**src/rtl/pulse_arbiter.sv**
```systemverilog
// pulse_arbiter: round-robin arbiter turning four push-button presses into single-cycle step pulses.
// Optional per-channel debounce is enabled by defining PULSE_ARBITER_DEBOUNCE_EN.
module pulse_arbiter #(
    parameter int DEB_CYCLES  = 16,
    parameter int ACK_TIMEOUT = 255
) (
    input  logic       clk,
    input  logic       rst,
    input  logic [3:0] pb,
    input  logic       ack,
    output logic       sp,
    output logic [1:0] sp_id,
    output logic [3:0] pending,
    output logic       overrun,
    output logic       timeout
);
    typedef enum logic [1:0] {IDLE, ISSUE, WAIT_ACK} state_t;
    state_t     state, state_n;
    logic [3:0] s1, s2, lvl, prv, arm, ev, clr;
    logic [1:0] warm, last_grant, winner;
    logic [7:0] cnt;
    logic       expire;

    if (ACK_TIMEOUT < 1 || ACK_TIMEOUT > 255 || DEB_CYCLES < 1) begin : g_bad_param
        $error("pulse_arbiter: parameter out of range");
    end

    always_ff @(posedge clk) begin
        if (rst) begin
            s1 <= '0;
            s2 <= '0;
        end else begin
            s1 <= pb;
            s2 <= s1;
        end
    end

`ifdef PULSE_ARBITER_DEBOUNCE_EN
    localparam int DW = $clog2(DEB_CYCLES + 1);
    logic [DW-1:0] dcnt [4];
    always_ff @(posedge clk) begin
        if (rst) begin
            lvl <= '0;
            for (int i = 0; i < 4; i++) dcnt[i] <= '0;
        end else begin
            for (int i = 0; i < 4; i++) begin
                if (s2[i] == lvl[i]) dcnt[i] <= '0;
                else if (dcnt[i] == DW'(DEB_CYCLES - 1)) begin
                    lvl[i]  <= s2[i];
                    dcnt[i] <= '0;
                end else dcnt[i] <= dcnt[i] + 1'b1;
            end
        end
    end
`else
    assign lvl = s2;
`endif

    // A channel only arms once it has been seen released after the synchronizer has
    // refilled, so a button held through reset cannot produce a press event.
    always_ff @(posedge clk) begin
        if (rst) begin
            warm <= '0;
            prv  <= '0;
            arm  <= '0;
            ev   <= '0;
        end else begin
            warm <= {warm[0], 1'b1};
            prv  <= lvl;
            arm  <= arm | ({4{warm[1]}} & ~lvl & ~s2);
            ev   <= lvl & ~prv & arm;
        end
    end

    always_comb begin
        winner = last_grant;
        for (int i = 4; i >= 1; i--)
            if (pending[last_grant + 2'(i)]) winner = last_grant + 2'(i);
    end

    assign expire  = cnt == 8'(ACK_TIMEOUT - 1);
    assign sp      = state == ISSUE;
    assign timeout = state == WAIT_ACK && !ack && expire;
    assign clr     = sp ? 4'b0001 << sp_id : 4'b0000;

    always_comb begin
        state_n = state;
        case (state)
            IDLE:     state_n = |pending ? ISSUE : IDLE;
            ISSUE:    state_n = WAIT_ACK;
            WAIT_ACK: state_n = (ack || expire) ? IDLE : WAIT_ACK;
            default:  state_n = IDLE;
        endcase
    end

    // A press landing on the channel being cleared re-sets it without overrun.
    always_ff @(posedge clk) begin
        if (rst) begin
            state      <= IDLE;
            sp_id      <= '0;
            last_grant <= 2'd3;
            pending    <= '0;
            overrun    <= 1'b0;
            cnt        <= '0;
        end else begin
            state   <= state_n;
            pending <= (pending & ~clr) | ev;
            overrun <= |(ev & pending & ~clr);
            cnt     <= state == WAIT_ACK ? cnt + 8'd1 : 8'd0;
            if (state == IDLE && |pending) begin
                sp_id      <= winner;
                last_grant <= winner;
            end
        end
    end
endmodule

```
**config.mk**
```make
export PLATFORM = ihp-sg13g2
export DESIGN_NAME = pulse_arbiter
export DESIGN_NICKNAME = d
export VERILOG_FILES = /design/src/rtl/pulse_arbiter.sv
export SDC_FILE = /design/constraint.sdc
export NUM_CORES = 1
export LEC_CHECK = 0
export BUFFER_PORTS_ARGS = -buffer_cell sg13g2_buf_4
export CORE_MARGIN = 17
export CORE_UTILIZATION = 40
export DETAILED_ROUTE_END_ITERATION = 10
export RECOVER_POWER = 100
export SLEW_MARGIN = 40
export SYNTH_ARGS = -nofsm -noshare
export SYNTH_HDL_FRONTEND = slang
export SYNTH_SLANG_ARGS = --single-unit
```
**constraint.sdc**
```tcl
create_clock -name clk -period 1.5 [get_ports clk]
set_input_delay 0.15 -clock clk [delete_from_list [all_inputs] [get_ports clk]]
set_output_delay 0.15 -clock clk [all_outputs]
set_load 0.01 [all_outputs]
```
Yosys cells after proc, flatten, opt, wreduce, memory -nomap -nowiden --
Cells that the tools add are included.
Storage, ports and cells: register bits 41, input port bits 7, output and inout bits 9, logic and storage cells 60
Operators by class: add/sub/neg operators 4, $lt $le $gt $ge 3, eq/ne operators 3, shift-type cells 1, mux-type cells 14, bitwise operators 13, reductions and logical operators 9
Operator list (number):
- 4-bit AND | 7
- 4-bit NOT | 3
- 2-bit by 3-bit < comparator with 1-bit output (second input constant) | 3
- 8-bit by 1-bit adder with 8-bit output (second input constant) | 1
- 8-bit == test (second input constant) | 1
- 2-bit two-way mux | 4
- 4-bit OR | 2
- 4-bit OR reduction | 2
- 1-bit binary-select mux with 2-bit select | 3
- 2-bit case mux with 3 select lines | 1
- 1-bit two-way mux | 5
- 2-bit adder (second input constant) | 2
- 4-bit two-way mux | 1
- 1-bit by 2-bit << shifter with 4-bit output (first input constant) | 1
- 1-bit logical AND | 3
- 2-bit by 1-bit adder with 2-bit output (second input constant) | 1
- 2-bit by 1-bit == test with 1-bit output (second input constant) | 1
- 2-bit == test (second input constant) | 1
- 2-bit logical NOT | 1
- 2-bit OR reduction | 1
- 1-bit logical NOT | 1
- 1-bit logical OR | 1
- 1-bit NOT | 1

Depth between registers and ports, before layout --
Gate-level depths: netlist of run 1.
depth after elaboration 6, gate-level depth with buffers 5, gate-level depth less buffers 5

Worst setup path before layout of run 1 --
No wires, ideal clock.
kind register to register, start point register pending[1], end point register last_grant[0], library setup time 122 ps, arrival 832 ps, data required time 1378 ps, setup slack 546 ps, stages on the path, launching flop included 6, buffers on the path 1, clock period less this slack 954 ps, cells stage by stage dfrbpq_1 -> nor4_2 -> or3_1 -> buf_8 -> a221oi_1 -> mux2_1
Between the ends: word-level cells in the longest chain between the ends 5, elaborated cells on any way between the ends 11, classes of those cells 9 x mux; 2 x reduce/logical
RTL lines:
- from (decl) | line 13 | output logic [3:0] pending,
- from (signal assigned) | line 107 | pending <= (pending & ~clr) | ev;
- 1-bit binary-select mux with 2-bit select | line 78 | if (pending[last_grant + 2'(i)]) winner = last_grant + 2'(i);
- 1-bit two-way mux (implied by the code) | line 78
- 2-bit two-way mux (3 in series) | line 78
- to (signal assigned) | line 112 | last_grant <= winner;
- to (decl) | line 20 | logic [1:0] warm, last_grant, winner;
Parallel ways exist; a longest one is shown, timed or not. The select of a mux whose other input is x is not followed. A chain may end at the register's enable or synchronous reset.

Final worst setup path of run 1 --
start point register cnt[5], end point output port timeout
Between the ends: word-level cells in the longest chain between the ends 2
RTL lines:
- from (decl) | line 21 | logic [7:0] cnt;
- from (signal assigned) | line 109 | cnt <= state == WAIT_ACK ? cnt + 8'd1 : 8'd0;
- 8-bit == test | line 81 | assign expire = cnt == 8'(ACK_TIMEOUT - 1);
- 1-bit logical AND | line 83 | assign timeout = state == WAIT_ACK && !ack && expire;
- to (decl) | line 15 | output logic timeout
No other way between the ends.

==> flow_metrics.env, run 1 <==
export IMPL_status="completed"
export IMPL_ctsLongestPathBuffers=2
export IMPL_syn_to_final_growth_pct=19.7
export IMPL_worstSetupStartpoint="cnt[5]"
export IMPL_cts_tree="built"
export IMPL_synth_most_common_cell="dfrbpq_1"
export IMPL_first_pass_iters=4
export IMPL_drc=0
export IMPL_crit_type="reg2out"
export IMPL_insertion_delay_ns=0.23
export IMPL_grtUsagemetal2=0.121
export IMPL_total_power_mw=2.06
export IMPL_cts_sinks=41
export IMPL_die_h_um=124
export IMPL_cts_root_buf="buf_4"
export IMPL_wl_per_cell_um=17.6
export IMPL_fmax_mhz=827
export IMPL_grt_ovfl_total=0
export IMPL_final_nets=249
export IMPL_critPathMaxFanout=3
export IMPL_core_sq_mm=0.00776
export IMPL_ys_warn_count=1
export IMPL_period_share=0.806
export IMPL_drv_fanout=0
export IMPL_cp_endpoint="timeout"
export IMPL_use_metal4=0
export IMPL_startpoint_type="flip-flop"
export IMPL_drt_total_wl_mm=4.35
export IMPL_io_pins=16
export IMPL_grt_max_degree=9
export IMPL_hold_viol=0
export IMPL_ir_drop_mv=4.67
export IMPL_r2r_end="last_grant[0]"
export IMPL_first_iter_violations=54
export IMPL_grtUsagemetal3=0.0644
export IMPL_synthTopCellsByArea="dfrbpq_1 62%, nor2_1 4.7%, a21oi_1 4.2%, nor2b_1 3.7%, inv_1 2.5%"
export IMPL_syn_inst=173
export IMPL_setup_tns_ns=0
export IMPL_synth_cell_types=27
export IMPL_power_density_mw_per_mm2=535
export IMPL_dp_cells=231
export IMPL_via_per_inst=5.02
export IMPL_p_leak_nw=258
export IMPL_vias=1239
export IMPL_maxSlewHeadroom=0.861
export IMPL_fin_util=0.496
export IMPL_ys_seq_elements=41
export IMPL_seq_area_frac_synth=0.624
export IMPL_cts_hold_buf=0
export IMPL_rsz0062_at_grt="no"
export IMPL_syn_area_sq_mm=0.00322
export IMPL_worst_slack_ns=0.290
export IMPL_synthTopCellsByCount="41 x dfrbpq_1, 21 x nor2_1, 15 x a21oi_1, 15 x inv_1, 13 x nor2b_1"
export IMPL_cts_setup_buffers=0
export IMPL_synth_largest_area_cell="dfrbpq_1"
export IMPL_drv_cap=0
export IMPL_grt_busiest_layer="Metal2"
export IMPL_antenna_found_initial=0
export IMPL_synth_main_ff_cell="dfrbpq_1"
export IMPL_hold_slack_ns=0.0702
export IMPL_start_util=0.415
export IMPL_cts_resized=0
export IMPL_cts_buffers=9
export IMPL_final_cells=247
export IMPL_htree_levels=3
export IMPL_design_area_sq_mm=0.00385
export IMPL_placedInstanceArea_sq_mm=0.00373
export IMPL_ant_nets=0
export IMPL_reg2reg_depth=5
export IMPL_layout_drive_gt1_share=0.0567
export IMPL_port_buffers=15
export IMPL_reg2reg_from="pending[1]"
export IMPL_synth_top_area_share=0.624
export IMPL_syn_area_per_cell_sq_um=18.6
export IMPL_setup_worst_path_end_class="primary output"
export IMPL_clk_pin_slew_ns=0.05
export IMPL_dieArea_sq_mm=0.0153
export IMPL_core_rowCount=23
export IMPL_dieWidth_um=124
export IMPL_setup_viol=0
export IMPL_hold_class="in2reg"
export IMPL_antenna_cells=0
export IMPL_finClkSkew_ns=0.00496
export IMPL_first_global_vias=1263
export IMPL_grt_usage=0.0445
export IMPL_rrSetupSlack_ns=0.44
export IMPL_dp_hpwl_mm=3.18
export IMPL_cp_arrival_ns=1.06
export IMPL_period_minus_slack_ns=1.21
export IMPL_crit_required_ns=1.35
export IMPL_dp_slack_ns=0.457
export IMPL_report_final_slew_viol_count=0
export IMPL_taps=0
export IMPL_tightestPinTransition_ns=0.347
export IMPL_grt_pass1_wl_mm=7.24
export IMPL_place_gp_congestion=0.456
==> state kept, by name, indices dropped and copies added (netlist names) <==
register    flops
overrun         1
ev              4
prv             4
arm             4
warm            2
pending         4
lvl             4
sp_id           2
last_grant      2
cnt             8
state           2
s1              4
==> cell type report <==
class	count	area [sq um]
fillers	449	3910
inverters	15	81.6
clock inverters	7	38.1
multi-input cells	110	1050
clock buffers	9	131
flip-flops and latches	41	2010
tie cells	41	298
repair buffers	24	247
==> metal layers <==
| layer | up-vias | share of wire | routed length (um) |
|---|---|---|---|
| Metal5 | - | 0 | 0 |
| Metal1 | 704 | - | - |
| Metal4 | 0 | 0.018 | 78 |
| Metal2 | 522 | 0.56 | 2450 |
| Metal3 | 13 | 0.42 | 1820 |
==> report_power, final <==
part | total (mW) | internal (mW) | switching (mW)
logic | 0.0651 | 0.0277 | 0.0374
clock network | 0.486 | 0.234 | 0.252
registers | 1.51 | 1.50 | 0.0104
==> how the worst min path moves through the flow <==
stage	startpoint	end	slack, ns	cells past startpoint
floorplan	prv[0]	ev[0]	0.22	1
global placement	prv[2]	ev[2]	0.23	1
detailed placement	prv[2]	ev[2]	0.23	1
CTS	pb[0]	s1[0]	0.06	2
global route	pb[3]	s1[3]	0.04	2
finish	pb[0]	s1[0]	0.07	2
==> critical path: stages (launching register included) <==
cell and delay [ns]:
dfrbpq_1 0.21, nand3_1 0.12, nor3_1 0.16, and2_1 0.12, dlygate4sd2_1 0.21
==> cell families after synthesis <==
logic type,Yosys count,synth area share
AO/OA/AOI/OAI,23,0.0688
XOR/XNOR,7,0.0316
buffers and inverters,21,0.0440
flip-flops,41,0.624
multiplexers,1,0.00564
other,1,0.00225
AND/OR/NAND/NOR,79,0.224
==> layout by cell type (no fill, tap or decap), types with 6 or more instances in the layout <==
cell type	count
inv_1	22
and2_1	7
nand2b_1	6
nand2_1	8
a21oi_1	15
nor4_1	6
nor2_1	21
tiehi	41
dfrbpq_1	41
buf_1	14
buf_4	14
nor2b_1	13
(Power assumes the default switching activity.)
==> run 2: changes to the inputs <==
- clock period: 1.5 -> 1.15 ns (I/O delays scaled with it)
==> flow_metrics.env, run 2 (same netlist as run 1, synthesis figures left out) <==
export IMPL_grt_usage=0.0445
export IMPL_critPathMaxFanout=4
export IMPL_fmax_mhz=979
export IMPL_first_iter_violations=40
export IMPL_setup_tns_ns=0
export IMPL_largest_reg_flops=8
export IMPL_grt_ovfl_total=0
export IMPL_fin_util=0.500
export IMPL_clk_pin_slew_ns=0.04
export IMPL_cts_root_buf="buf_4"
export IMPL_crit_chain="nand4_1, nor3_2, and2_1, buf_4"
export IMPL_power_density_mw_per_mm2=694
export IMPL_dieWidth_um=124
export IMPL_dp_hpwl_mm=3.24
export IMPL_hp_start="pb[3]"
export IMPL_cp_slowest_stage_delay_ns=0.23
export IMPL_total_power_mw=2.70
export IMPL_worstSetupStartpoint="cnt[2]"
export IMPL_report_final_slew_viol_count=0
export IMPL_insertion_delay_ns=0.23
export IMPL_power_frac_comb=0.031
export IMPL_grt_pass1_wl_mm=7.36
export IMPL_final_cells=248
export IMPL_period_minus_slack_ns=1.02
export IMPL_cts_sinks=41
export IMPL_final_nets=250
export IMPL_htree_levels=3
export IMPL_tightestPinTransition_ns=0.324
export IMPL_switching_power_uw=398
export IMPL_cp_endpoint="timeout"
export IMPL_antenna_cells=0
export IMPL_dieArea_sq_mm=0.0153
export IMPL_final_cell_mix="41 x dfrbpq_1, 41 x tiehi, 22 x inv_1, 21 x nor2_1"
export IMPL_io_pins=16
export IMPL_seq_power_share=0.731
export IMPL_p_clk_frac=0.238
export IMPL_cts_setup_buffers=0
export IMPL_dp_slack_ns=0.185
export IMPL_rsz0062_at_grt="no"
export IMPL_place_gp_congestion=0.456
export IMPL_cts_tree="built"
export IMPL_startpoint_type="flip-flop"
export IMPL_reg2reg_from="pending[2]"
export IMPL_cp_top_family="simple AND/OR/NAND/NOR gates"
export IMPL_core_rowCount=23
export IMPL_cts_buffers=9
export IMPL_regMostFlops="cnt"
export IMPL_wl_per_cell_um=17.6
export IMPL_port_buffers=15
export IMPL_reg2reg_depth=4
export IMPL_via_per_inst=4.85
export IMPL_worst_path_buf_inv=1
export IMPL_syn_to_final_growth_pct=20.7
export IMPL_dp_cells=231
export IMPL_rrSetupSlack_ns=0.18
export IMPL_drv_cap=0
export IMPL_layout_drive_gt1_share=0.0645
export IMPL_drc=0
export IMPL_drv_fanout=0
export IMPL_ant_nets=0
export IMPL_ctsLongestPathBuffers=2
export IMPL_first_pass_iters=4
export IMPL_core_sq_mm=0.00776
export IMPL_grt_max_degree=9
export IMPL_p_leak_nw=254
export IMPL_taps=0
export IMPL_drt_total_wl_mm=4.36
export IMPL_start_util=0.415
export IMPL_crit_required_ns=1.03
export IMPL_hold_class="in2reg"
export IMPL_setup_viol=0
export IMPL_antenna_found_initial=0
export IMPL_vias=1202
export IMPL_maxSlewHeadroom=0.871
export IMPL_status="completed"
export IMPL_switching_share=0.148
export IMPL_finClkSkew_ns=0.00765
export IMPL_hold_viol=0
export IMPL_cp_depth=4
export IMPL_period_share=0.888
export IMPL_worst_slack_ns=0.129
export IMPL_cp_arrival_ns=0.91
export IMPL_first_global_vias=1239
export IMPL_die_h_um=124
export IMPL_crit_slowest_cell="dfrbpq_1"
export IMPL_r2r_end="last_grant[0]"
export IMPL_ir_drop_mv=6.16
export IMPL_setup_worst_path_end_class="primary output"
export IMPL_p_int_mw=2.30
export IMPL_crit_type="reg2out"
[run 2: repair_timing]
action	in CTS	in global routing
gates resized for setup	0	1
hold buffers	0	1
endpoints found under the hold margin	0	1
endpoints found under the setup margin	0	1
[run 2: power groups by stage]
stage	Sequential, mW	Combinational [mW]	Clock (mW)
final	1.97	0.0845	0.642
after global routing	1.97	0.0972	0.722
after CTS	1.97	0.0861	0.670
after detailed placement	2.00	0.0860	0
after global placement	2.00	0.0846	0
after floorplan	1.99	0.0586	0
[run 2: how the worst min path moves through the flow]
stage / end / slack (ns) / depth (start not counted)
global placement: ev[1] / 0.23 / 1
finish: s1[3] / 0.03 / 2
detailed placement: ev[2] / 0.23 / 1
global route: s1[3] / 0.006 / 2
CTS: state[1] / 0.01 / 2
floorplan: s1[0] / 0.21 / 1
[run 2: routing by layer]
metal   up-vias  track usage  wire length, um
Metal5        -            0                0
Metal1      709            -                -
Metal2      484        0.123             2490
Metal4        0            0               70
Metal3        9       0.0635             1800
[run 2: area by class of cell]
type	instances	area, sq um
Timing Repair Buffer	25	270
Sequential cell	41	2010
Multi-Input combinational cell	110	1060
Fill cell	464	3880
Inverter	15	81.6
Clock inverter	7	38.1
Tie cell	41	298
Clock buffer	9	131
[run 2: stage by stage]
step | hold slack [ns] | instance area, sq um
finish | 0.0343 | 3880
detailed placement | 0.230 | 3730
floorplan | 0.205 | 3510
global placement | 0.227 | 3730
CTS | 0.00983 | 3900
global route | 0.00565 | 3880
==> run 3: changes to the inputs <==
- clock period: 1.15 -> 0.82 ns (I/O delays scaled with it)
==> flow_metrics.env, run 3 (same netlist as run 1, synthesis figures left out) <==
export IMPL_crit_type="reg2out"
export IMPL_final_cell_mix="42 x buf_1, 41 x tiehi, 31 x dfrbpq_1, 22 x inv_1, 21 x nor2_1"
export IMPL_syn_to_final_growth_pct=35.2
export IMPL_dp_slack_ns=-0.0419
export IMPL_ctsLongestPathBuffers=2
export IMPL_ant_nets=0
export IMPL_start_util=0.415
export IMPL_cp_arrival_ns=0.90
export IMPL_htree_levels=3
export IMPL_cts_buffers=9
export IMPL_rsz0062_at_grt="yes"
export IMPL_status="complete, but fails checks"
export IMPL_critPathMaxFanout=2
export IMPL_cts_tree="built"
export IMPL_first_global_vias=1360
export IMPL_largest_reg_flops=8
export IMPL_finClkSkew_ns=0.00508
export IMPL_total_power_mw=3.81
export IMPL_vias=1433
export IMPL_antenna_found_initial=0
export IMPL_setup_worst_path_end_class="primary output"
export IMPL_place_gp_congestion=0.456
export IMPL_drv_cap=0
export IMPL_drt_total_wl_mm=5.02
export IMPL_fmax_mhz=1020
export IMPL_final_nets=294
export IMPL_taps=0
export IMPL_layout_drive_gt1_share=0.164
export IMPL_core_sq_mm=0.00776
export IMPL_port_buffers=15
export IMPL_fin_util=0.561
export IMPL_regMostFlops="cnt"
export IMPL_via_per_inst=4.91
export IMPL_wl_per_cell_um=17.2
export IMPL_hold_class="in2reg"
export IMPL_hold_slack_ns=0.0954
export IMPL_design_area_sq_mm=0.00435
export IMPL_dp_hpwl_mm=3.45
export IMPL_placedInstanceArea_sq_mm=0.00392
export IMPL_ir_drop_mv=5.89
export IMPL_dieWidth_um=124
export IMPL_final_cells=292
export IMPL_cts_root_buf="buf_4"
export IMPL_grt_usage=0.0496
export IMPL_period_minus_slack_ns=0.981
export IMPL_setup_viol=10
export IMPL_crit_required_ns=0.74
export IMPL_fillCellCount=434
export IMPL_report_final_slew_viol_count=0
export IMPL_grt_max_degree=9
export IMPL_violations="negative setup slack"
export IMPL_cts_sinks=41
export IMPL_startpoint_type="flip-flop"
export IMPL_power_density_mw_per_mm2=876
export IMPL_final_common_cell="buf_1"
export IMPL_maxSlewHeadroom=0.940
export IMPL_antenna_cells=0
export IMPL_first_iter_violations=110
export IMPL_grt_pass1_wl_mm=8.23
export IMPL_dieArea_sq_mm=0.0153
export IMPL_tightestPinTransition_ns=0.151
export IMPL_period_share=1.20
export IMPL_grt_ovfl_total=0
export IMPL_io_pins=16
export IMPL_setup_tns_ns=-0.627
export IMPL_drc=0
export IMPL_clk_pin_slew_ns=0.05
export IMPL_drv_fanout=0
export IMPL_insertion_delay_ns=0.23
export IMPL_hold_viol=0
export IMPL_dp_cells=255
export IMPL_p_leak_nw=233
export IMPL_core_rowCount=23
export IMPL_worst_slack_ns=-0.161
export IMPL_die_h_um=124
export IMPL_first_pass_iters=4
## run 3: layer usage
layer | routed length [um] | vias up | GRT usage
Metal1 | - | 797 | -
Metal2 | 2910 | 600 | 0.143
Metal3 | 1890 | 36 | 0.0658
Metal4 | 231 | 0 | 0
Metal5 | 0 | - | 0
## run 3: what timing repair did
| item | in CTS | in global routing |
|---|---|---|
| setup endpoints to repair | 7 | 17 |
| setup buffers | 12 | 8 |
| gates resized for setup | 14 | 12 |
| hold endpoints to repair | 4 | 1 |
| hold buffers | 4 | 1 |
| pin swaps | 9 | 12 |
## run 3: worst paths after layout
check | start | end | slack [ns] | cells after the start
setup / recovery | cnt[6] | timeout | -0.16 | 4
hold / removal | ack | state[1] | 0.1 | 4
setup reg to reg | cnt[6] | state[1] | -0.11 | 7
hold reg to reg | prv[1] | ev[1] | 0.24 | 1
## run 3: worst max-delay path: stages, from the launching register on
cell	delay (ns)
dfrbpq_2	0.20
nand3_1	0.12
nor3_2	0.14
and2_1	0.13
buf_8	0.08
## run 3: cell type report
cell class / instances / area [sq um] / area share
Sequential cell: 41 / 2030 / 0.466
Multi-Input combinational cell: 110 / 1100 / 0.253
Timing Repair Buffer: 69 / 675 / 0.155
Tie cell: 41 / 298 / 0.0684
Clock buffer: 9 / 131 / 0.0300
Inverter: 15 / 81.6 / 0.0188
Clock inverter: 7 / 38.1 / 0.00876
## run 3: where the power goes
group          switching [mW]  internal [mW]  total, mW
combinational          0.0792         0.0772      0.156
sequential             0.0179           2.75       2.76
clock                   0.461          0.428      0.889
